### src/rtl/win_tile_buf.sv
// win_tile_buf: 4-row circular band buffer feeding overlapping 4x4 stride-2 tiles.
// Define WIN_TILE_PAD_EN for a virtual 1-pixel zero border ("same" 3x3 tiling).
module win_tile_buf #(
  parameter int IMG_W     = 8,
  parameter int IMG_H     = 8,
  parameter int PIX_WIDTH = 8
) (
  input  logic                    clk,
  input  logic                    rst,
  input  logic [PIX_WIDTH-1:0]    pix_in,
  input  logic                    pix_valid,
  output logic                    pix_ready,
  output logic [16*PIX_WIDTH-1:0] tile,
  output logic                    tile_valid,
  input  logic                    tile_ready,
  output logic [7:0]              tile_row,
  output logic [7:0]              tile_col,
  output logic                    frame_done
);

  localparam int CW = (IMG_W > 1) ? $clog2(IMG_W) : 1;

`ifdef WIN_TILE_PAD_EN
  localparam int         PAD       = 1;
  localparam logic [7:0] LAST_TROW = 8'(IMG_H/2-1);
  localparam logic [7:0] LAST_TCOL = 8'(IMG_W/2-1);
`else
  localparam int         PAD       = 0;
  localparam logic [7:0] LAST_TROW = 8'(IMG_H/2-2);
  localparam logic [7:0] LAST_TCOL = 8'(IMG_W/2-2);
`endif

  typedef enum logic {LOAD, EMIT} state_t;

  state_t state;
  state_t state_nx;

  logic [PIX_WIDTH-1:0] mem [4][IMG_W];

  logic                    live;
  logic [1:0]              base;
  logic [1:0]              fill;
  logic [1:0]              fill_end;
  logic [1:0]              slot_off;
  logic [1:0]              wr_row;
  logic [CW-1:0]           col;
  logic                    first_band;
  logic                    last_band;
  logic                    accept;
  logic                    band_full;
  logic                    take;
  logic                    last_tile;
  logic [16*PIX_WIDTH-1:0] tile_nx;

  // Rows a band must load and the band slot the first one lands in.
  always_comb begin
    first_band = (tile_row == 8'd0);
    last_band  = (tile_row == LAST_TROW);
`ifdef WIN_TILE_PAD_EN
    slot_off = first_band ? 2'd1 : 2'd2;
    fill_end = first_band ? 2'd2 : (last_band ? 2'd0 : 2'd1);
`else
    slot_off = first_band ? 2'd0 : 2'd2;
    fill_end = first_band ? 2'd3 : 2'd1;
`endif
  end

  always_ff @(posedge clk or negedge rst) begin
    if (!rst) state <= LOAD;
    else      state <= state_nx;
  end

  always_comb begin
    state_nx = state;
    unique case (state)
      LOAD:    if (band_full) state_nx = EMIT;
      EMIT:    if (last_tile) state_nx = LOAD;
      default: state_nx = LOAD;
    endcase
  end

  always_comb begin
    pix_ready  = live && (state == LOAD);
    accept     = pix_ready && pix_valid;
    wr_row     = base + slot_off + fill;
    band_full  = accept && (col == CW'(IMG_W-1)) && (fill == fill_end);
    tile_valid = (state == EMIT);
    take       = tile_valid && tile_ready;
    last_tile  = take && (tile_col == LAST_TCOL);
    frame_done = last_tile && last_band;
  end

  always_ff @(posedge clk) begin
    if (accept) mem[wr_row][col] <= pix_in;
  end

  // Next tile; the pixel being written this edge is forwarded so the
  // first tile can be registered on the band's last accept.
  always_comb begin
    logic [7:0]           k;
    logic [1:0]           pr;
    int                   cc;
    logic [PIX_WIDTH-1:0] px;
    tile_nx = '0;
    k  = (state == EMIT) ? tile_col + 8'd1 : 8'd0;
    pr = '0;
    cc = 0;
    px = '0;
    for (int r = 0; r < 4; r++) begin
      for (int c = 0; c < 4; c++) begin
        pr = base + 2'(r);
        cc = 2*int'(k) + c - PAD;
        px = '0;
        if (cc >= 0 && cc < IMG_W) begin
          if (accept && pr == wr_row && CW'(cc) == col)
            px = pix_in;
          else
            px = mem[pr][CW'(cc)];
        end
`ifdef WIN_TILE_PAD_EN
        if ((r == 0 && first_band) || (r == 3 && last_band))
          px = '0;
`endif
        tile_nx[(15-(4*r+c))*PIX_WIDTH +: PIX_WIDTH] = px;
      end
    end
  end

  always_ff @(posedge clk or negedge rst) begin
    if (!rst) begin
      live     <= 1'b0;
      base     <= '0;
      fill     <= '0;
      col      <= '0;
      tile     <= '0;
      tile_row <= '0;
      tile_col <= '0;
    end else begin
      live <= 1'b1;
      if (accept) begin
        if (col == CW'(IMG_W-1)) begin
          col  <= '0;
          fill <= band_full ? 2'd0 : fill + 2'd1;
        end else begin
          col <= col + CW'(1);
        end
      end
      if (band_full) tile <= tile_nx;
      if (take) begin
        if (last_tile) begin
          tile_col <= '0;
          if (last_band) begin
            tile_row <= '0;
            base     <= '0;
          end else begin
            tile_row <= tile_row + 8'd1;
            base     <= base + 2'd2;
          end
        end else begin
          tile_col <= tile_col + 8'd1;
          tile     <= tile_nx;
        end
      end
    end
  end

endmodule
### config.mk
export PLATFORM = ihp-sg13g2
export DESIGN_NAME = win_tile_buf
export DESIGN_NICKNAME = d
export VERILOG_FILES = /design/src/rtl/win_tile_buf.sv
export SDC_FILE = /design/constraint.sdc
export NUM_CORES = 1
export LEC_CHECK = 0
export BUFFER_PORTS_ARGS = -buffer_cell sg13g2_buf_2
export CAP_MARGIN = 10
export CORE_UTILIZATION = 55
export CTS_CLUSTER_SIZE = 6
export DETAILED_ROUTE_END_ITERATION = 16
export PLACE_DENSITY = 0.79
export SYNTH_ARGS = -nofsm -noshare
export SYNTH_HDL_FRONTEND = slang
export SYNTH_SLANG_ARGS = --single-unit
### constraint.sdc
create_clock -name clk -period 1.6 [get_ports clk]
set_clock_uncertainty 0.05 [all_clocks]
set_input_delay 0.48 -clock clk [delete_from_list [all_inputs] [get_ports clk]]
set_output_delay 0.48 -clock clk [all_outputs]
set_load 0.01 [all_outputs]
==> impl_summary.log, run 1 <==
[metrics] worst-case setup margin in the final layout: -0.227 ns
[metrics] Comb power frac: 34.1%
[metrics] number of tap instances: 0
[metrics] worst-margin pin slew: 0.325 ns
[metrics] via count: 19800
[metrics] count of buffers inserted at the top-level ports: 158
[metrics] final antenna-violating net count: 0
[metrics] Sw Ratio: roughly 28%
[metrics] part of the cycle the worst path needs: 114%
[metrics] post-detailed-route via-to-cell ratio: 7.03
[metrics] terminus of the critical flop-to-flop path: tile[11]$_DFF_PN0_
[metrics] final layout net count: roughly 2800
[metrics] RSZ-0062 raised after global routing: true
[metrics] synth top area cells: sg13g2_dfrbpq_1 (49%), sg13g2_mux2_1 (23%), sg13g2_a22oi_1 (6.9%), sg13g2_nand2_1 (5.0%), sg13g2_o21ai_1 (3.1%)
[metrics] length of routed wiring on Metal2: 51.1 mm
[metrics] hold buffers post-CTS: 0
[metrics] I/O pins: 159
[metrics] Die Wd: 306 um
[metrics] clock buffer count from CTS: 85
[metrics] Cells on Worst Hold Path: 2
[metrics] number of buffers between clock root and the deepest sink: 3
[metrics] cell area after synthesis: 40500 um^2
[metrics] leakage component of the power: 1850 nW
[metrics] Setup WS pre-CTS: -0.492 ns
[metrics] detail-routed net length per standard cell: 37.2 um
[metrics] area fraction of the dominant cell type after synthesis: 49.3%
[metrics] Critical Path Sink Type: primary output
[metrics] required time worst endpoint: 1.07 ns
[metrics] pin count of the biggest net entering global routing: 17
[metrics] initial antenna violation count: 0
[metrics] start point of the worst hold path: tile[75]$_DFF_PN0_
[metrics] worst hold slack: 0.235 ns
[metrics] shortest clock period the worst path allows after layout: 1.83 ns
[metrics] synthesized area per cell: 19.3 um^2
[metrics] cell type with the largest total area after synthesis: sg13g2_dfrbpq_1
[metrics] chip height: 306 um
[metrics] relative area change from synthesis to final layout: 28.1%
[metrics] DR WL Metal3: 45.1 mm
[metrics] highest attainable clock frequency: 547 MHz
[metrics] Core Util, Final: 71.3%
[metrics] worst-skew pair later-pin latency: 0.42 ns
[metrics] crit path max fanout: 2
[metrics] global placer's final weighted congestion: 0.492
[metrics] Clk pwr share: between 20% and 30%
[metrics] FF-to-FF setup slack: -0.20 ns
[metrics] total length of routed wires: between 100 and 150 mm
[metrics] CTS HTree Levels: 4
[metrics] count of distinct cell types in the synthesized netlist: 39
[metrics] sequential fraction of the synthesis area: 49.3%
[metrics] CP Class: register to primary output
[metrics] final hold vios: 0
[metrics] Final Max Slew Viols: 0
[metrics] sequential cell fraction of total power: between 40% and 50%
[metrics] status: finished with violations
[metrics] number of clock sinks: 408
[metrics] Synth Warn #: 1
[metrics] Worst EP arrival: 1.30 ns
[metrics] area enclosed by the die boundary: 93900 um^2
[metrics] end point of the worst hold path: tile[75]$_DFF_PN0_
[metrics] vias in the first global route: 18700
[metrics] synthesized netlist cell count: 2101
[metrics] register clock-pin slew on the reported worst setup and hold paths: roughly 0.020 ns
[metrics] iteration count of the initial detailed-routing pass: 7
[metrics] DRC violation count after routing: 0
[metrics] count of final setup violators: 368
[metrics] max-fanout violation count: 1
[metrics] Max rail drop VDD: 24200 uV
[metrics] relative max-transition margin: 87.0%
[metrics] leading cell type in the layout, fill and taps excluded: sg13g2_mux2_1
[metrics] Starting Density: between 50% and 60%
[metrics] path class of the lowest-slack min-delay path: register to register
[metrics] PD cells: 965 nW/um^2
[metrics] R2R depth: 12
[metrics] highest-count cells in the layout ignoring fill and taps: sg13g2_mux2_1 (514), sg13g2_dfrbpq_1 (404), sg13g2_nand2_1 (268)
[metrics] number of inserted filler cells in the final layout: 2706
[metrics] number of max-capacitance violations reported: 0
[metrics] global-route usage over all layers: 13.1%
[metrics] # rows: 71
[metrics] root cell of the clock tree: sg13g2_buf_8
[metrics] Worst Setup Start Kind: register
[metrics] Sw Pwr: 0.0142 W
[metrics] share of layout cells above drive strength 1: 20.3%
[metrics] number of DRC violations after detailed-routing iteration 0: approximately 1700
[metrics] wire length of the first global-routing pass: 144 mm
[metrics] placed wire-length estimate: 68.5 mm
[metrics] Metal4 WL: ~8 mm
[metrics] overflow left after global routing: 0
[metrics] Seq cells post-synth: between 400 and 500
[metrics] Crit Reg-Reg Startpoint: tile_row[3]$_DFFE_PN0P_
[metrics] TritonCTS clock tree: built
[metrics] violations in the final reports: fanout limit, setup timing
[metrics] standard cell core area: 72800 um^2
[metrics] Internal: 0.0359 W
power groups by stage:
stage	combinational, W	sequential (W)	clock (W)
floorplan	0.00994	0.0201	0
global placement	0.0140	0.0202	0
detailed placement	0.0145	0.0204	0
CTS	0.0153	0.0204	0.0124
global route	0.0180	0.0208	0.0128
finish	0.0171	0.0205	0.0125
cell families after synthesis:
logic type      share of synthesized area, %
buf+inv                                 6.85
xor+xnor                               0.645
other cells                           0.0179
mux                                     23.0
compound gates                          10.2
flops                                   49.3
simple gates                            9.99
metrics by stage:
stage	instances	total power (W)	setup TNS, ns	instance area, um^2
2_1_floorplan	2357	0.0300	-8.08	42400
3_3_place_gp	2667	0.0343	-21.26	45600
3_5_place_dp	2673	0.0350	-50.39	45600
4_1_cts	2783	0.0480	-10.60	50600
5_1_grt	2809	0.0517	-53.26	51900
6_report	2810	0.0501	-25.70	51900
state kept, by name (all words and copies together) (netlist names):
signal	count
tile_col	8
tile_row	8
col	3
fill	2
tile_valid	1
tile	128
mem	256
live	1
base	1
Yosys cell counts:
cell type and instances:
sg13g2_buf_8 28, sg13g2_nand2_1 278, sg13g2_nor4_2 2, sg13g2_nand3b_1 2
sg13g2_a221oi_1 2, sg13g2_or2_1 3, sg13g2_xnor2_1 14, sg13g2_nor2_2 2
sg13g2_o21ai_1 137, sg13g2_dfrbpq_1 408, sg13g2_inv_2 1, sg13g2_or2_2 1
sg13g2_buf_16 3, sg13g2_nand2_2 1, sg13g2_nand4_1 3, sg13g2_and2_1 7
sg13g2_nor2_1 140, sg13g2_and3_1 1, sg13g2_and4_1 1, sg13g2_a21oi_1 3
sg13g2_buf_4 40, sg13g2_nor4_1 1, sg13g2_a21o_1 2, sg13g2_buf_1 94
sg13g2_xor2_1 4, sg13g2_nor3_1 26, sg13g2_nand3_1 21, sg13g2_tiehi 1
sg13g2_mux2_1 514, sg13g2_or4_1 2, sg13g2_inv_1 7, sg13g2_nor2b_1 4
sg13g2_or3_1 2, sg13g2_nand2b_1 3, sg13g2_a22oi_1 256, sg13g2_buf_2 74
sg13g2_nand2b_2 1, sg13g2_a21oi_2 1, sg13g2_nor3_2 11
critical path: stages, from the launching register on:
cell,delay (ns)
sg13g2_dfrbpq_1,0.17
sg13g2_or4_1,0.23
sg13g2_nor3_2,0.09
sg13g2_buf_2,0.10
sg13g2_nand3b_1,0.12
sg13g2_nor2_1,0.09
sg13g2_buf_2,0.10
routing by layer:
| metal | GRT usage (%) | share of wire (%) | vias up |
|---|---|---|---|
| Metal3 | 21.1 | 43 | 1213 |
| Metal1 | - | - | 8988 |
| Metal5 | 0 | 0.30 | - |
| Metal2 | 31.8 | 49 | 9517 |
| Metal4 | 0.425 | 7.7 | 34 |
area by class of cell:
class	instances	area, um^2	area share [%]
clock buffers	97	4380	8.44
multi-input cells	1445	17900	34.6
diodes	1	5.44	0.0105
tie cells	257	1870	3.59
repair buffers	594	7660	14.8
inverters	8	47.2	0.0909
flip-flops and latches	408	20000	38.5
what timing repair did:
item / 4_1_cts / 5_1_grt
gates resized for setup: 73 / 96
pin swaps: 13 / 94
setup buffers: 15 / 30
setup endpoints to repair: 385 / 385
worst max path at each step:
| stage | startpoint | to | slack [ns] | cells after the start |
|---|---|---|---|---|
| after floorplan | pix_valid | tile[100]$_DFF_PN0_ | -0.08 | 11 |
| after CTS | tile_col[7]$_DFFE_PN0P_ | frame_done | -0.29 | 6 |
| final | tile_col[4]$_DFFE_PN0P_ | frame_done | -0.23 | 6 |
| after global placement | pix_valid | tile[73]$_DFF_PN0_ | -0.13 | 10 |
| after detailed placement | tile_row[2]$_DFFE_PN0P_ | tile[25]$_DFF_PN0_ | -0.49 | 11 |
| after global routing | tile_col[4]$_DFFE_PN0P_ | frame_done | -0.36 | 6 |
No activity file was read; power rests on OpenSTA's default activity.
==> run 2: changes to the inputs <==
- CELL_PAD_IN_SITES_DETAIL_PLACEMENT: unset -> 1
- CELL_PAD_IN_SITES_GLOBAL_PLACEMENT: unset -> 1
- CORE_UTILIZATION: 55 -> 46
- PLACE_DENSITY: 0.79 -> unset
- PLACE_DENSITY_LB_ADDON: unset -> 0.1
- SETUP_SLACK_MARGIN: unset -> 0.3
==> run 2 against run 1 <==
The flow still finishes with violations (fanout limit, setup timing). Core utilization fell by 11 points. Non-clock buffer count fell by 3. Power rose by 0.59%. Wire length fell by 5.1%. Fmax rose by 1.2%. Sequential power barely moved. Critical endpoint unchanged. Register-to-register slack improved by 0.06 ns. Design area rose by 1.6%. Setup slack improved by 0.021 ns. Via count fell by 11%. Final cell count barely moved. Largest cell class unchanged. Highest routed layer unchanged.
==> impl_summary.log, run 2 (synthesis gave the netlist of run 1 again) <==
[metrics] status: finished with violations
[metrics] violations in the final reports: fanout limit, setup timing
[metrics] flip-flop count of the largest register after layout: 256 (unchanged)
[metrics] Die Wd: 332 um (+8.3%)
[metrics] max-fanout violation count: 1 (unchanged)
[metrics] final hold vios: 0 (unchanged)
[metrics] registers with the most flip-flops: mem (256), tile (128)
[metrics] cell-by-cell listing of the critical path: or4_1, nor3_2, buf_2, nand3b_1, nor2_2, buf_2
[metrics] CTS HTree Levels: 4 (unchanged)
[metrics] highest-count cells in the layout ignoring fill and taps: sg13g2_mux2_1 (514), sg13g2_dfrbpq_1 (396), sg13g2_nand2_1 (258)
[metrics] clock buffer count from CTS: 85 (unchanged)
[metrics] shortest clock period the worst path allows after layout: 1.81 ns (-0.0211 ns)
[metrics] part of the cycle the worst path needs: 113% (-1.3 points)
[metrics] number of tap instances: 0 (unchanged)
[metrics] register clock-pin slew on the reported worst setup and hold paths: 0.02 ns (about the same)
[metrics] final layout net count: 2808 (-0.11%)
[metrics] chip height: 332 um (+8.3%)
[metrics] crit path max fanout: 2 (unchanged)
[metrics] CP Class: register to primary output
[metrics] Worst path slowest cell: sg13g2_or4_1
[metrics] overall power of the completed layout: 0.0504 W (+0.59%)
[metrics] number of DRC violations after detailed-routing iteration 0: 913 (-47%)
[metrics] relative max-transition margin: 88.5% (+1.5 points)
[metrics] TritonCTS clock tree: built
[metrics] total length of routed wires: 99.1 mm (-5.1%)
[metrics] cell area after placement: 46000 um^2 (+0.84%)
[metrics] detail-routed net length per standard cell: 35.3 um (-5.1%)
[metrics] RSZ-0062 raised after global routing: true
[metrics] overflow left after global routing: 0 (unchanged)
[metrics] required time worst endpoint: 1.07 ns (about the same)
[metrics] wire length of the first global-routing pass: 147 mm (+2.5%)
[metrics] pin count of the biggest net entering global routing: 17 (unchanged)
[metrics] highest attainable clock frequency: 554 MHz (+1.2%)
[metrics] hold buffers post-CTS: 0 (unchanged)
[metrics] Core Util, Final: 60.4% (-11 points)
[metrics] number of clock sinks: 408 (unchanged)
[metrics] I/O pins: 159 (unchanged)
[metrics] Setup WS pre-CTS: -0.193 ns (+0.300 ns)
[metrics] root cell of the clock tree: sg13g2_buf_16
[metrics] via count: 17700 (-11%)
[metrics] iteration count of the initial detailed-routing pass: 5 (-2)
[metrics] final antenna-violating net count: 0 (unchanged)
[metrics] number of buffers between clock root and the deepest sink: 3 (unchanged)
[metrics] placed wire-length estimate: 74.2 mm (+8.4%)
[metrics] worst-case setup margin in the final layout: -0.205 ns (+0.0211 ns)
[metrics] path class of the lowest-slack min-delay path: register to register
[metrics] global-route usage over all layers: 11.5% (-1.6 points)
[metrics] most flop-heavy register: mem
[metrics] Critical Path Sink Type: primary output
[metrics] worst-skew pair later-pin latency: 0.32 ns (-0.10 ns)
[metrics] relative area change from synthesis to final layout: 30.1%
[metrics] area enclosed by the die boundary: 110000 um^2 (+17%)
[metrics] count of inserted antenna diode cells: 0 (-1)
[metrics] Starting Density: 46.4% (-9.3 points)
[metrics] Worst path most repeated cell: sg13g2_buf_2
[metrics] vias in the first global route: 19000 (+1.6%)
[metrics] worst-margin pin slew: 0.289 ns (-0.0365 ns)
[metrics] Final Max Slew Viols: 0 (unchanged)
[metrics] standard cell core area: 87300 um^2 (+20%)
[metrics] Max rail drop VDD: 15000 uV (-38%)
[metrics] leading cell type in the layout, fill and taps excluded: sg13g2_mux2_1
[metrics] count of final setup violators: 294 (-20%)
[metrics] post-detailed-route via-to-cell ratio: 6.28 (-11%)
[metrics] Worst path max stage delay: 0.24 ns (about the same)
[metrics] share of layout cells above drive strength 1: 21.3% (+1.0 points)
[metrics] PD cells: 956 nW/um^2 (-0.98%)
[metrics] count of buffers inserted at the top-level ports: 158 (unchanged)
[metrics] initial antenna violation count: 0 (unchanged)
[metrics] global placer's final weighted congestion: 0.497 (+1.1%)
[metrics] Worst Setup Start Kind: register
[metrics] DRC violation count after routing: 0 (unchanged)
[metrics] number of max-capacitance violations reported: 0 (unchanged)
[metrics] # rows: 78 (+9.9%)
[metrics] leakage component of the power: 2370 nW (+28%)
[metrics] post-route cell area: 52700 um^2 (+1.6%)
[metrics] Worst EP arrival: 1.28 ns (-0.02 ns)
run 2: cell count changes in the layout (fill, tap and decap cells not counted), sizes merged:
cell	change
buf	+3
antennanp	-1
run 2: final timing paths:
kind | slack (ns) | end | cells after the start | startpoint
hold / removal | 0.23 | tile[107]$_DFF_PN0_ | 2 | tile[107]$_DFF_PN0_
min in group asynchronous | 0.62 | tile[123]$_DFF_PN0_ | 2 | rst
setup / recovery | -0.21 | frame_done | 6 | tile_col[7]$_DFFE_PN0P_
max in group asynchronous | 0.44 | tile[68]$_DFF_PN0_ | 4 | rst
setup reg to reg | -0.14 | tile[111]$_DFF_PN0_ | 13 | tile_row[2]$_DFFE_PN0P_
hold reg to reg | 0.23 | tile[107]$_DFF_PN0_ | 2 | tile[107]$_DFF_PN0_
run 2: area by class of cell:
| class | count | area [um^2] |
|---|---|---|
| sequential | 408 | 20000 |
| fill | 5132 | 34600 |
| inverter | 8 | 50.8 |
| multi-input combinational | 1445 | 17900 |
| tie | 257 | 1870 |
| timing repair buffer | 591 | 8440 |
| clock buffer | 103 | 4440 |
run 2: worst max-delay path: cells and delay by family (launching register included):
family | cells | cell delay [ns]
simple gates | 4 | 0.57
flops | 1 | 0.18
buf+inv | 2 | 0.21
run 2: metrics by stage:
step	setup TNS (ns)	instances	hold WS (ns)
finish	-15.28	2812	0.230
global route	-50.73	2812	0.243
CTS	-12.39	2800	0.234
detailed placement	-36.94	2674	0.227
global placement	-19.81	2671	0.223
floorplan	-8.08	2357	0.237
run 2: per-layer routing:
layer   vias to the layer above  GRT usage [%]  wire [um]
Metal5                        -              0          4
Metal4                        3          0.153       1930
Metal3                      321           18.8      44700
Metal2                     8373           27.8      52500
Metal1                     8968              -          -
run 2: timing repair:
item | in CTS | in global routing
endpoints found under the setup margin | 407 | 411
resized for setup | 133 | 72
setup buffers | 23 | 12
hold endpoints to repair | 0 | 0
pin swaps | 121 | 17
run 2: report_power, final:
group	switching, W	total [W]	internal, W
Sequential	0.00161	0.0204	0.0188
Clock	0.00371	0.0125	0.00882
Combinational	0.00821	0.0175	0.00926
==> run 3: changes to the inputs <==
- BUFFER_PORTS_ARGS: -buffer_cell sg13g2_buf_2 -> unset
- CORE_UTILIZATION: 46 -> 47
- DONT_BUFFER_PORTS: unset -> 1
==> run 3 against run 2 <==
The flow still finishes with violations (fanout limit, setup timing). Non-clock buffer count shrank 198. Via count shrank 3.5%. Highest routed layer unchanged. Power shrank 2.1%. Register-to-register slack gained 0.02 ns. Final cell count shrank 7.0%. Setup slack gained 0.072 ns.
==> impl_summary.log, run 3 (synthesis gave the netlist of run 1 again) <==
[metrics] count of final setup violators: 353 (+20%)
[metrics] Worst Setup Start Kind: register
[metrics] hold buffers post-CTS: 0 (unchanged)
[metrics] global placer's final weighted congestion: 0.483 (-2.9%)
[metrics] overall power of the completed layout: 0.0493 W (-2.1%)
[metrics] final antenna-violating net count: 0 (unchanged)
[metrics] global-route usage over all layers: 11.6% (+0.15 points)
[metrics] overflow left after global routing: 0 (unchanged)
[metrics] kind of cell with the highest combined delay on the critical path: simple AND/OR/NAND/NOR gates
[metrics] CP Class: register to primary output
[metrics] cell area after placement: 44000 um^2 (-4.5%)
[metrics] buffering stage count on the worst path with inverters included: 1 (-1)
[metrics] most flop-heavy register: mem
[metrics] cell-by-cell listing of the critical path: or4_1, nor3_2, buf_2, nand3b_1, nor2_2
[metrics] max-fanout violation count: 1 (unchanged)
[metrics] Crit Reg-Reg Startpoint: tile_row[1]$_DFFE_PN0P_
[metrics] iteration count of the initial detailed-routing pass: 4 (-1)
[metrics] terminus of the critical flop-to-flop path: tile[63]$_DFF_PN0_
[metrics] TritonCTS clock tree: built
[metrics] count of buffers inserted at the top-level ports: 0 (-100%)
[metrics] clock buffer count from CTS: 85 (unchanged)
[metrics] number of inserted filler cells in the final layout: 4990 (-2.8%)
[metrics] placed wire-length estimate: 69.9 mm (-5.8%)
[metrics] chip height: 329 um (-0.96%)
[metrics] detail-routed net length per standard cell: 37.2 um (+5.5%)
[metrics] share of layout cells above drive strength 1: 15.8% (-5.5 points)
[metrics] required time worst endpoint: 1.07 ns (about the same)
[metrics] pin count of the biggest net entering global routing: 153 (+136)
[metrics] shortest clock period the worst path allows after layout: 1.73 ns (-0.0715 ns)
[metrics] FF-to-FF setup slack: -0.12 ns (+0.02 ns)
[metrics] PD cells: 969 nW/um^2 (+1.4%)
[metrics] worst-margin pin slew: 0.293 ns (+0.00443 ns)
[metrics] Max rail drop VDD: 29600 uV (+97%)
[metrics] violations in the final reports: fanout limit, setup timing
[metrics] initial antenna violation count: 0 (unchanged)
[metrics] vias in the first global route: 18200 (-4.0%)
[metrics] placed cell count: 2457 (-8.1%)
[metrics] Starting Density: 47.5% (+1.1 points)
[metrics] part of the cycle the worst path needs: 108% (-4.5 points)
[metrics] number of clock sinks: 408 (unchanged)
[metrics] standard cell core area: 85400 um^2 (-2.2%)
[metrics] RSZ-0062 raised after global routing: true
[metrics] final layout net count: 2610 (-7.1%)
[metrics] post-detailed-route via-to-cell ratio: 6.52 (+3.8%)
[metrics] highest attainable clock frequency: 577 MHz (+4.1%)
[metrics] Worst path max stage delay: 0.22 ns (-0.02 ns)
[metrics] Worst EP arrival: 1.20 ns (-0.08 ns)
[metrics] worst-case setup margin in the final layout: -0.134 ns (+0.0715 ns)
[metrics] path class of the lowest-slack min-delay path: input pin to async pin
[metrics] worst-skew pair later-pin latency: 0.34 ns (+0.02 ns)
[metrics] final cell count without fillers: 2614 (-7.0%)
[metrics] register clock-pin slew on the reported worst setup and hold paths: 0.02 ns (about the same)
[metrics] Die Wd: 329 um (-0.96%)
[metrics] leakage component of the power: 2360 nW (-0.67%)
[metrics] relative max-transition margin: 88.3% (-0.18 points)
[metrics] Final Max Slew Viols: 0 (unchanged)
[metrics] I/O pins: 159 (unchanged)
[metrics] total length of routed wires: 97.3 mm (-1.9%)
[metrics] final hold vios: 0 (unchanged)
[metrics] # rows: 77 (-1.3%)
[metrics] cell count along the critical path: 5 (-1)
[metrics] DRC violation count after routing: 0 (unchanged)
[metrics] Critical Path Sink Type: primary output
[metrics] R2R depth: 12 (-1)
[metrics] count of inserted antenna diode cells: 0 (unchanged)
[metrics] final setup TNS: -18.43 ns (-3.16 ns)
[metrics] root cell of the clock tree: sg13g2_buf_16
[metrics] number of max-capacitance violations reported: 0 (unchanged)
[metrics] CTS HTree Levels: 4 (unchanged)
[metrics] number of tap instances: 0 (unchanged)
[metrics] Worst path slowest cell: sg13g2_or4_1
[metrics] flip-flop count of the largest register after layout: 256 (unchanged)
[metrics] number of DRC violations after detailed-routing iteration 0: 868 (-4.9%)
[metrics] highest-count cells in the layout ignoring fill and taps: sg13g2_mux2_1 (514), sg13g2_dfrbpq_1 (401), sg13g2_tiehi (257)
[metrics] registers with the most flip-flops: mem (256), tile (128)
[metrics] post-route cell area: 50900 um^2 (-3.4%)
[metrics] number of buffers between clock root and the deepest sink: 3 (unchanged)
[metrics] leading cell type in the layout, fill and taps excluded: sg13g2_mux2_1
[metrics] status: finished with violations
[metrics] area enclosed by the die boundary: 108000 um^2 (-1.9%)
[metrics] crit path max fanout: 2 (unchanged)
[metrics] relative area change from synthesis to final layout: 25.6%
[metrics] via count: 17000 (-3.5%)
[metrics] wire length of the first global-routing pass: 143 mm (-2.8%)
## run 3: per-stage QoR
step / worst slack (ns) / hold WS [ns] / util (%)
floorplan: -0.0795 / 0.237 / -
global placement: -0.187 / 0.259 / 51.5
detailed placement: -0.478 / 0.264 / 51.5
CTS: -0.213 / 0.176 / 58.9
global route: -0.270 / 0.179 / 59.7
finish: -0.134 / 0.219 / 59.7
## run 3: timing repair
action	CTS	global route
setup buffers	35	19
pin swaps	103	26
gates resized for setup	162	65
setup endpoints to repair	398	404
## run 3: cell type report
| class | instances | area, um^2 | area share [%] |
|---|---|---|---|
| Sequential cell | 408 | 20000 | 39.3 |
| Multi-Input combinational cell | 1445 | 17900 | 35.2 |
| Timing Repair Buffer | 393 | 6620 | 13.0 |
| Clock buffer | 103 | 4440 | 8.73 |
| Tie cell | 257 | 1870 | 3.66 |
| Inverter | 8 | 58.1 | 0.114 |
## run 3: power by group
part	switching [W]	internal [W]
Combinational	0.00753	0.00853
Clock	0.00372	0.00882
Sequential	0.00197	0.0188
## run 3: how the worst max path moves through the flow
stage	end	start
floorplan	tile[100]$_DFF_PN0_	pix_valid
global placement	tile[20]$_DFF_PN0_	tile_row[2]$_DFFE_PN0P_
detailed placement	tile[99]$_DFF_PN0_	tile_row[2]$_DFFE_PN0P_
CTS	frame_done	tile_col[5]$_DFFE_PN0P_
global route	frame_done	tile_col[4]$_DFFE_PN0P_
finish	frame_done	tile_col[4]$_DFFE_PN0P_
## run 3: worst register-to-register path, delay by kind of cell, from the launching register on
kind	cells	stage delay (ns)
buffers and inverters	6	0.55
DFF	1	0.18
and+or+nand+nor	3	0.46
AOI/OAI and AO/OA	3	0.34
## run 3: routing by layer
layer,part of all wire (%),routed length [um],up-vias,global-route usage [%]
Metal1,-,-,8592,-
Metal2,52,50400,8143,27.5
Metal3,46,44900,307,19.5
Metal4,2.0,1940,3,0.287
Metal5,0.035,34,-,0
